[src/rtl/sync_fifo_top.sv]
// Single-clock FIFO with wrap-bit pointers and a registered read port.
// Define FIFO_ERR_FLAGS_EN to add sticky overflow/underflow outputs.
module sync_fifo_top #(
    parameter int DATA_WIDTH    = 4,
    parameter int ADDRESS_WIDTH = 4
) (
    input  logic                  clk,
    input  logic                  reset,
    input  logic                  write_en,
    input  logic                  read_en,
    input  logic [DATA_WIDTH-1:0] fifo_in,
    output logic [DATA_WIDTH-1:0] fifo_out,
    output logic                  full,
    output logic                  empty
`ifdef FIFO_ERR_FLAGS_EN
    ,
    output logic                  overflow,
    output logic                  underflow
`endif
);

    localparam int DEPTH = 1 << ADDRESS_WIDTH;
    localparam int PTR_W = ADDRESS_WIDTH + 1;
    localparam logic [PTR_W-1:0] PTR_ONE = {{ADDRESS_WIDTH{1'b0}}, 1'b1};

    logic [DATA_WIDTH-1:0] mem_r [DEPTH];
    logic [PTR_W-1:0]      wptr_r;
    logic [PTR_W-1:0]      rptr_r;
    logic [DATA_WIDTH-1:0] fifo_out_r;
    logic                  full_s;
    logic                  empty_s;
    logic                  wr_accept_s;
    logic                  rd_accept_s;

    // Flag decode from the registered pointers and acceptance qualification.
    always_comb begin
        empty_s     = (wptr_r == rptr_r);
        full_s      = (wptr_r[ADDRESS_WIDTH-1:0] == rptr_r[ADDRESS_WIDTH-1:0]) &&
                      (wptr_r[ADDRESS_WIDTH] != rptr_r[ADDRESS_WIDTH]);
        // A read frees a slot in the same edge, so a full FIFO can still take a write.
        wr_accept_s = write_en & (~full_s | read_en);
        rd_accept_s = read_en & ~empty_s;
    end

    // Storage array; deliberately not reset, pointers define validity.
    always_ff @(posedge clk) begin
        if (wr_accept_s && !reset) begin
            mem_r[wptr_r[ADDRESS_WIDTH-1:0]] <= fifo_in;
        end
    end

    // Pointer and read-data registers.
    always_ff @(posedge clk) begin
        if (reset) begin
            wptr_r     <= {PTR_W{1'b0}};
            rptr_r     <= {PTR_W{1'b0}};
            fifo_out_r <= {DATA_WIDTH{1'b0}};
        end else begin
            if (wr_accept_s) begin
                wptr_r <= wptr_r + PTR_ONE;
            end
            if (rd_accept_s) begin
                fifo_out_r <= mem_r[rptr_r[ADDRESS_WIDTH-1:0]];
                rptr_r     <= rptr_r + PTR_ONE;
            end
        end
    end

    assign fifo_out = fifo_out_r;
    assign full     = full_s;
    assign empty    = empty_s;

`ifdef FIFO_ERR_FLAGS_EN
    logic overflow_r;
    logic underflow_r;

    // Sticky error flags, cleared only by reset.
    always_ff @(posedge clk) begin
        if (reset) begin
            overflow_r  <= 1'b0;
            underflow_r <= 1'b0;
        end else begin
            if (write_en && full_s && !read_en) begin
                overflow_r <= 1'b1;
            end
            if (read_en && empty_s) begin
                underflow_r <= 1'b1;
            end
        end
    end

    assign overflow  = overflow_r;
    assign underflow = underflow_r;
`endif

endmodule

[config.mk]
export PLATFORM = ihp-sg13g2
export DESIGN_NAME = sync_fifo_top
export DESIGN_NICKNAME = d
export VERILOG_FILES = /design/src/rtl/sync_fifo_top.sv
export SDC_FILE = /design/constraint.sdc
export NUM_CORES = 1
export LEC_CHECK = 0
export BUFFER_PORTS_ARGS = -buffer_cell sg13g2_buf_2
export CAP_MARGIN = 25
export CORE_ASPECT_RATIO = 0.9
export CORE_UTILIZATION = 45
export CTS_CLUSTER_SIZE = 8
export DETAILED_ROUTE_END_ITERATION = 12
export MAX_ROUTING_LAYER = Metal4
export PLACE_DENSITY = 0.69
export SETUP_SLACK_MARGIN = 0.2
export SLEW_MARGIN = 20
export SYNTH_ARGS = -nofsm -noshare
export SYNTH_HDL_FRONTEND = slang
export SYNTH_SLANG_ARGS = --single-unit
[constraint.sdc]
create_clock -name clk -period 3.1 [get_ports clk]
set_input_delay 0.155 -clock clk [delete_from_list [all_inputs] [get_ports clk]]
set_output_delay 0.155 -clock clk [all_outputs]
set_load 0.005 [all_outputs]
==> out/summary.txt, run 1 <==
Flops & latches, synth: 78
Synth cell types: 28
DRT antenna net count: 0
Sw frac: 16.0%
Clock Latency Late Sink: 0.33 ns
Worst Hold Class: primary input to flip-flop
CP startpoint kind: flip-flop
CP Capture Type: flip-flop
Buffers & Inverters on Critical Path: 1
Crit path cell chain: xnor2_1, nand4_1, nor3_2, buf_1, nor4_1, mux2_1
Boundary Pins: 14
Max Transition Viols Final: 0
H-tree level count: 4
Die width: 166 um
Tmin final: 1.90 ns
Crit share post-route: 61.4%
PwrDens: 295 mW/mm2
Initial antenna violation count: 0
Reg2reg start: rptr_r[0]$_SDFFE_PP0P_
Failing checks: fanout limit
Detailed-placement wirelength estimate: 8400 um
First-pass GRT wire length: 18000 um
Gpl congestion: 0.566
Total track usage: 8.97%
Pins over their fanout limit: 1
Die Area: 0.0255 mm2
Post-CTS Repair Setup Buffers: 0
Grt ovf: 0
Worst setup path end: mem_r[3][2]$_DFFE_PP_
Net Sw Power: 0.375 mW
Vias per inst: 6.20
CP top delay family: simple AND/OR/NAND/NOR gates
Final Core Density: 53.5%
Die Y-Extent: 153 um
RSZ-0062 raised after global routing: false
Post-Syn Area: 0.00699 mm2
Largest stage delay on the critical path: 0.56 ns
CTS sink count: 78
Synth-to-Final Area Change: 13.7%
Placed Cells: 366
Avg Cell Area, Syn: 25.3 um2
DP Area: 0.00755 mm2
Clock buffer depth: 2
Fmax: 526 MHz
Starting Density: 47.1%
Vias in the first global route: 2661
Tapcell Cnt: 0
Core area: 0.0149 mm2
Number of cell rows: 30
Worst path required time: 3.31 ns
Commonest cells after routing, fill and taps aside: dfrbpq_1 (78), tiehi (78), mux2_1 (65)
Post-synthesis sequential area ratio: 54.6%
Finished Layout Cells: 385
FF-to-FF End: mem_r[3][2]$_DFFE_PP_
DRC viols: 0
Nets: 393
Synthesis Warnings: 1
Status: finished, violations left
Power Total: 2.35 mW
CP max-delay cell: nor4_1
Leakage: 474 nW
Slew of the pin with the lowest slew margin: 0.638 ns
Seq pwr share: 63.3%
Worst endpoint data arrival time: 2.12 ns
DR pass1 iterations: 4
Final hold vios: 0
CP max FO: 8
Reg clk slew, reported paths: 0.03 ns
R2R Setup Slk: 1.20 ns
Slew HR: 74.6%
Number of port buffers: 13
Instance count on the critical path: 6
Synth Instances: 276
TritonCTS Buffers: 17
N_diodes: 0
Vias: 2387
Clock power frac: 27.7%
Logic gate share of total power: 8.9%
Final Skew: 0.00359 ns
Fin area: 0.00795 mm2
Setup TNS Final: 0 ns
Hold buffers post-CTS: 0
Crit Path Class: flip-flop to flip-flop
Clk root buf: buf_4
CP startpoint: rptr_r[0]$_SDFFE_PP0P_
Largest vdd supply drop: 3780 uV
Routed WL: 11300 um
CTS tree: built
Fraction of final layout cells with drive strength greater than 1: 9.61%
Wire per inst: 29.4 um
R2R cell count: 6
Final setup viols: 0
Number of DRC markers in iteration 0: 117
Post-cts repair resize count: 0
Max-Cap Viols: 0
FILL cells: 782
Int Power: 1.97 mW
Largest net degree at the start of global routing: 17
## worst reg2reg max path: cells and delay by family, from the launching register on
kind                      cells  stage delay, ns
xor gates and xnor gates      1            0.15
buffers and inverters         1            0.21
DFF                           1            0.36
muxes                         1            0.28
and+or+nand+nor               3            0.79
## registers in the layout, indices dropped and copies added (netlist names)
name and flops:
fifo_out 4, mem_r 64, rptr_r 5, wptr_r 5
## Yosys cell counts
master	number	area (um2)
and2_1	1	9.07
a21o_1	1	12.7
buf_16	2	90.7
o21ai_1	6	54.4
buf_1	8	58.1
nand3b_1	7	88.9
xnor2_1	8	116
nor3_1	7	63.5
mux2_1	65	1180
inv_1	7	38.1
tiehi	1	7.26
nand3_1	3	27.2
or3_1	5	63.5
nor2b_1	5	45.4
nand4_1	5	54.4
nand2_1	5	36.3
dfrbpq_1	78	3820
buf_2	8	72.6
buf_8	2	47.2
nor2_1	10	72.6
nor4_1	1	10.9
nor3_2	5	81.6
nand2b_1	4	36.3
mux4_1	20	762
nor4_2	2	43.5
or4_1	1	14.5
a21oi_1	8	72.6
and4_1	1	14.5
## power groups by stage
stage / clock, mW / sequential, mW / combinational (mW)
2_1_floorplan: 0 / 1.49 / 0.182
3_3_place_gp: 0 / 1.50 / 0.204
3_5_place_dp: 0 / 1.50 / 0.206
4_1_cts: 0.661 / 1.49 / 0.208
5_1_grt: 0.703 / 1.49 / 0.228
6_report: 0.651 / 1.49 / 0.210
## layout make-up
class,count,area [um2],area share (%)
flip-flops and latches,78,3820,48.1
inverters,7,38.1,0.479
tie cells,78,566,7.12
repair buffers,33,263,3.31
clock inverters,2,10.9,0.137
multi-input cells,170,2860,36.0
clock buffers,17,392,4.93
## routing by layer
layer   GRT usage, %  routed length (um)  part of all wire, %  up-vias
Metal5             -                   0                    0        -
Metal4        0.0717                 188                  1.7        0
Metal3          11.4                5770                   51       37
Metal2          14.6                5370                   47     1119
Metal1             -                   -                    -     1231
## cell families after synthesis
logic type	count (synthesis)	share of synthesized area (%)
buffers and inverters	27	4.38
DFF	78	54.6
xor gates and xnor gates	8	1.66
and+or+nand+nor	62	9.47
other	1	0.104
muxes	85	27.8
AOI/OAI and AO/OA	15	2.00
## worst min path at each step
stage / endpoint / from / cells past startpoint
floorplan: fifo_out[1]$_SDFFE_PP0P_ / reset / 1
global placement: fifo_out[1]$_SDFFE_PP0P_ / fifo_out[1]$_SDFFE_PP0P_ / 2
finish: mem_r[1][0]$_DFFE_PP_ / fifo_in[0] / 2
detailed placement: fifo_out[1]$_SDFFE_PP0P_ / fifo_out[1]$_SDFFE_PP0P_ / 2
CTS: mem_r[1][0]$_DFFE_PP_ / fifo_in[0] / 2
global route: mem_r[1][0]$_DFFE_PP_ / fifo_in[0] / 2
## stage by stage
| step | setup WS, ns | hold slack, ns |
|---|---|---|
| floorplan | 1.82 | 0.214 |
| global placement | 1.21 | 0.289 |
| detailed placement | 1.22 | 0.298 |
| CTS | 1.19 | 0.0213 |
| global route | 1.05 | 0.00803 |
| finish | 1.20 | 0.0294 |
No activity file was read; power rests on OpenSTA's default activity.
==> inputs of run 2 (changes only) <==
PLACE_DENSITY = 0.72   (was 0.69)
clock period = 1.6 ns   (was 3.1 ns; I/O delays follow)
==> run 2 against run 1 <==
The flow still finishes with violations (fanout limit). Hold slack better by 0.018 ns. Utilization is 1.9 points higher. Power is 94% higher. Wire length decreased by 1.4%. First-iteration DRC count rose by 21%. Worst setup slack lost 0.91 ns. Sequential power increased by 93%. Largest cell class unchanged.
==> out/summary.txt, run 2 (synthesis results as in run 1) <==
Status: finished, violations left (unchanged)
Failing checks: fanout limit (unchanged)
PwrDens: 554 mW/mm2 (was 295 mW/mm2)
CP startpoint kind: primary input (was flip-flop)
CP top delay family: simple AND/OR/NAND/NOR gates (unchanged)
CP startpoint: reset (was rptr_r[0]$_SDFFE_PP0P_)
Vias in the first global route: 2610 (was 2661)
Pins over their fanout limit: 1 (unchanged)
Largest stage delay on the critical path: 0.36 ns (was 0.56 ns)
Crit Path Class: primary input to flip-flop (was flip-flop to flip-flop)
N_diodes: 0 (unchanged)
Worst path required time: 1.81 ns (was 3.31 ns)
Max reg flops: 64 (unchanged)
Largest vdd supply drop: 3570 uV (was 3780 uV)
Die width: 166 um (unchanged)
Crit share post-route: 82.0%
R2R cell count: 5 (was 6)
Instance count on the critical path: 7 (was 6)
Buffers & Inverters on Critical Path: 3 (was 1)
Number of port buffers: 13 (unchanged)
Number of cell rows: 30 (unchanged)
Tmin final: 1.31 ns
RSZ-0062 raised after global routing: false (unchanged)
Detailed-placement wirelength estimate: 8530 um (was 8400 um)
Vias per inst: 5.84 (was 6.20)
Leakage: 461 nW (was 474 nW)
Fraction of final layout cells with drive strength greater than 1: 12.7% (was 9.61%)
Total track usage: 8.80% (was 8.97%)
FILL cells: 773 (was 782)
Slew of the pin with the lowest slew margin: 0.349 ns (was 0.638 ns)
Reg2reg start: wptr_r[4]$_SDFFE_PP0P_ (was rptr_r[0]$_SDFFE_PP0P_)
CP Capture Type: flip-flop (unchanged)
Gpl congestion: 0.546 (was 0.566)
H-tree level count: 4 (unchanged)
Clock Latency Late Sink: 0.33 ns (about the same)
Number of DRC markers in iteration 0: 141 (was 117)
CP max-delay cell: dlygate4sd3_1 (was nor4_1)
DR pass1 iterations: 6 (was 4)
Synth-to-Final Area Change: 17.8% (was 13.7%)
Die Area: 0.0255 mm2 (unchanged)
Final hold vios: 0 (unchanged)
CTS tree: built (unchanged)
FF-to-FF End: mem_r[3][0]$_DFFE_PP_ (was mem_r[3][2]$_DFFE_PP_)
Commonest cells after routing, fill and taps aside: tiehi (78), dfrbpq_1 (74), mux2_1 (65) (was dfrbpq_1 (78), tiehi (78), mux2_1 (65))
R2R Setup Slk: 0.29 ns (was 1.20 ns)
CP max FO: 6 (was 8)
DRC viols: 0 (unchanged)
Footprint of the multi-input gates: 0.00287 mm2 (was 0.00286 mm2)
Hold Slack: 0.0475 ns (was 0.0294 ns)
Initial antenna violation count: 0 (unchanged)
Starting Density: 47.1% (unchanged)
Setup TNS Final: 0 ns (unchanged)
Largest net degree at the start of global routing: 17 (unchanged)
Fmax: 762 MHz
Clk root buf: buf_4 (unchanged)
Core area: 0.0149 mm2 (unchanged)
Crit path cell chain: dlygate4sd3_1, buf_2, nand2b_1, nor3_1, inv_1, nor3_2, mux2_1 (was xnor2_1, nand4_1, nor3_2, buf_1, nor4_1, mux2_1)
Worst endpoint data arrival time: 1.52 ns (was 2.12 ns)
Boundary Pins: 14 (unchanged)
Most common cell after layout, fill and taps aside: tiehi
Reg area: 0.00383 mm2 (was 0.00382 mm2)
Nets: 417 (was 393)
Tapcell Cnt: 0 (unchanged)
CTS sink count: 78 (unchanged)
Clock buffer depth: 2 (unchanged)
Routed WL: 11200 um (was 11300 um)
Final Skew: 0.00461 ns (was 0.00359 ns)
TritonCTS Buffers: 17 (unchanged)
Slew HR: 86.1% (was 74.6%)
Grt ovf: 0 (unchanged)
Final setup viols: 0 (unchanged)
Max-Cap Viols: 0 (unchanged)
Worst setup path end: mem_r[10][3]$_DFFE_PP_ (was mem_r[3][2]$_DFFE_PP_)
Worst Hold Class: primary input to flip-flop (unchanged)
Die Y-Extent: 153 um (unchanged)
Reg clk slew, reported paths: 0.03 ns (about the same)
Max Transition Viols Final: 0 (unchanged)
Wire per inst: 27.3 um (was 29.4 um)
DRT antenna net count: 0 (unchanged)
Vias: 2388 (was 2387)
First-pass GRT wire length: 17700 um (was 18000 um)
-- run 2: tightest hold or removal path: stages --
cell and delay, ns:
buf_2 0.08, nand3_1 0.05, a21oi_1 0.04, xnor2_1 0.07
nor2_1 0.03
-- run 2: metal layers --
metal | track usage (%) | vias up | wire, um | part of all wire (%)
Metal1 | - | 1283 | - | -
Metal2 | 15.3 | 1078 | 5700 | 51
Metal3 | 10.6 | 27 | 5350 | 48
Metal4 | 0 | 0 | 129 | 1.2
Metal5 | - | - | 0 | 0
-- run 2: per-stage QoR --
step / util [%] / setup WS (ns) / power [mW] / cells / area [um2]
after detailed placement: 51.4 / 0.127 / 3.33 / 379 / 7640
after CTS: 55.1 / 0.207 / 4.59 / 407 / 8190
after floorplan: - / 0.319 / 3.23 / 353 / 7550
final: 55.4 / 0.288 / 4.57 / 409 / 8240
after global placement: 51.4 / 0.143 / 3.32 / 379 / 7640
after global routing: 55.4 / 0.199 / 4.71 / 409 / 8240
-- run 2: final cells by class --
class,instances,share of cell area [%]
tie,78,6.87
inverter,7,0.463
clock buffer,17,4.76
sequential,78,46.5
timing repair buffer,57,6.41
multi-input combinational,170,34.9
clock inverter,2,0.132
-- run 2: power breakdown --
part	internal (mW)	switching [mW]
logic	0.263	0.180
registers	2.82	0.0522
clock network	0.756	0.495
-- run 2: how the worst min path moves through the flow --
stage | from | endpoint | depth (start not counted)
floorplan | reset | fifo_out[1]$_SDFFE_PP0P_ | 1
global placement | reset | wptr_r[0]$_SDFFE_PP0P_ | 2
detailed placement | reset | wptr_r[0]$_SDFFE_PP0P_ | 2
CTS | read_en | rptr_r[3]$_SDFFE_PP0P_ | 5
global route | read_en | rptr_r[3]$_SDFFE_PP0P_ | 5
finish | read_en | rptr_r[3]$_SDFFE_PP0P_ | 5
-- run 2: what timing repair did --
action,4_1_cts,5_1_grt
gates resized for setup,3,8
hold endpoints to repair,16,0
hold buffers,5,0
pin swaps,3,3
setup buffers,4,2
endpoints found under the setup margin,37,74
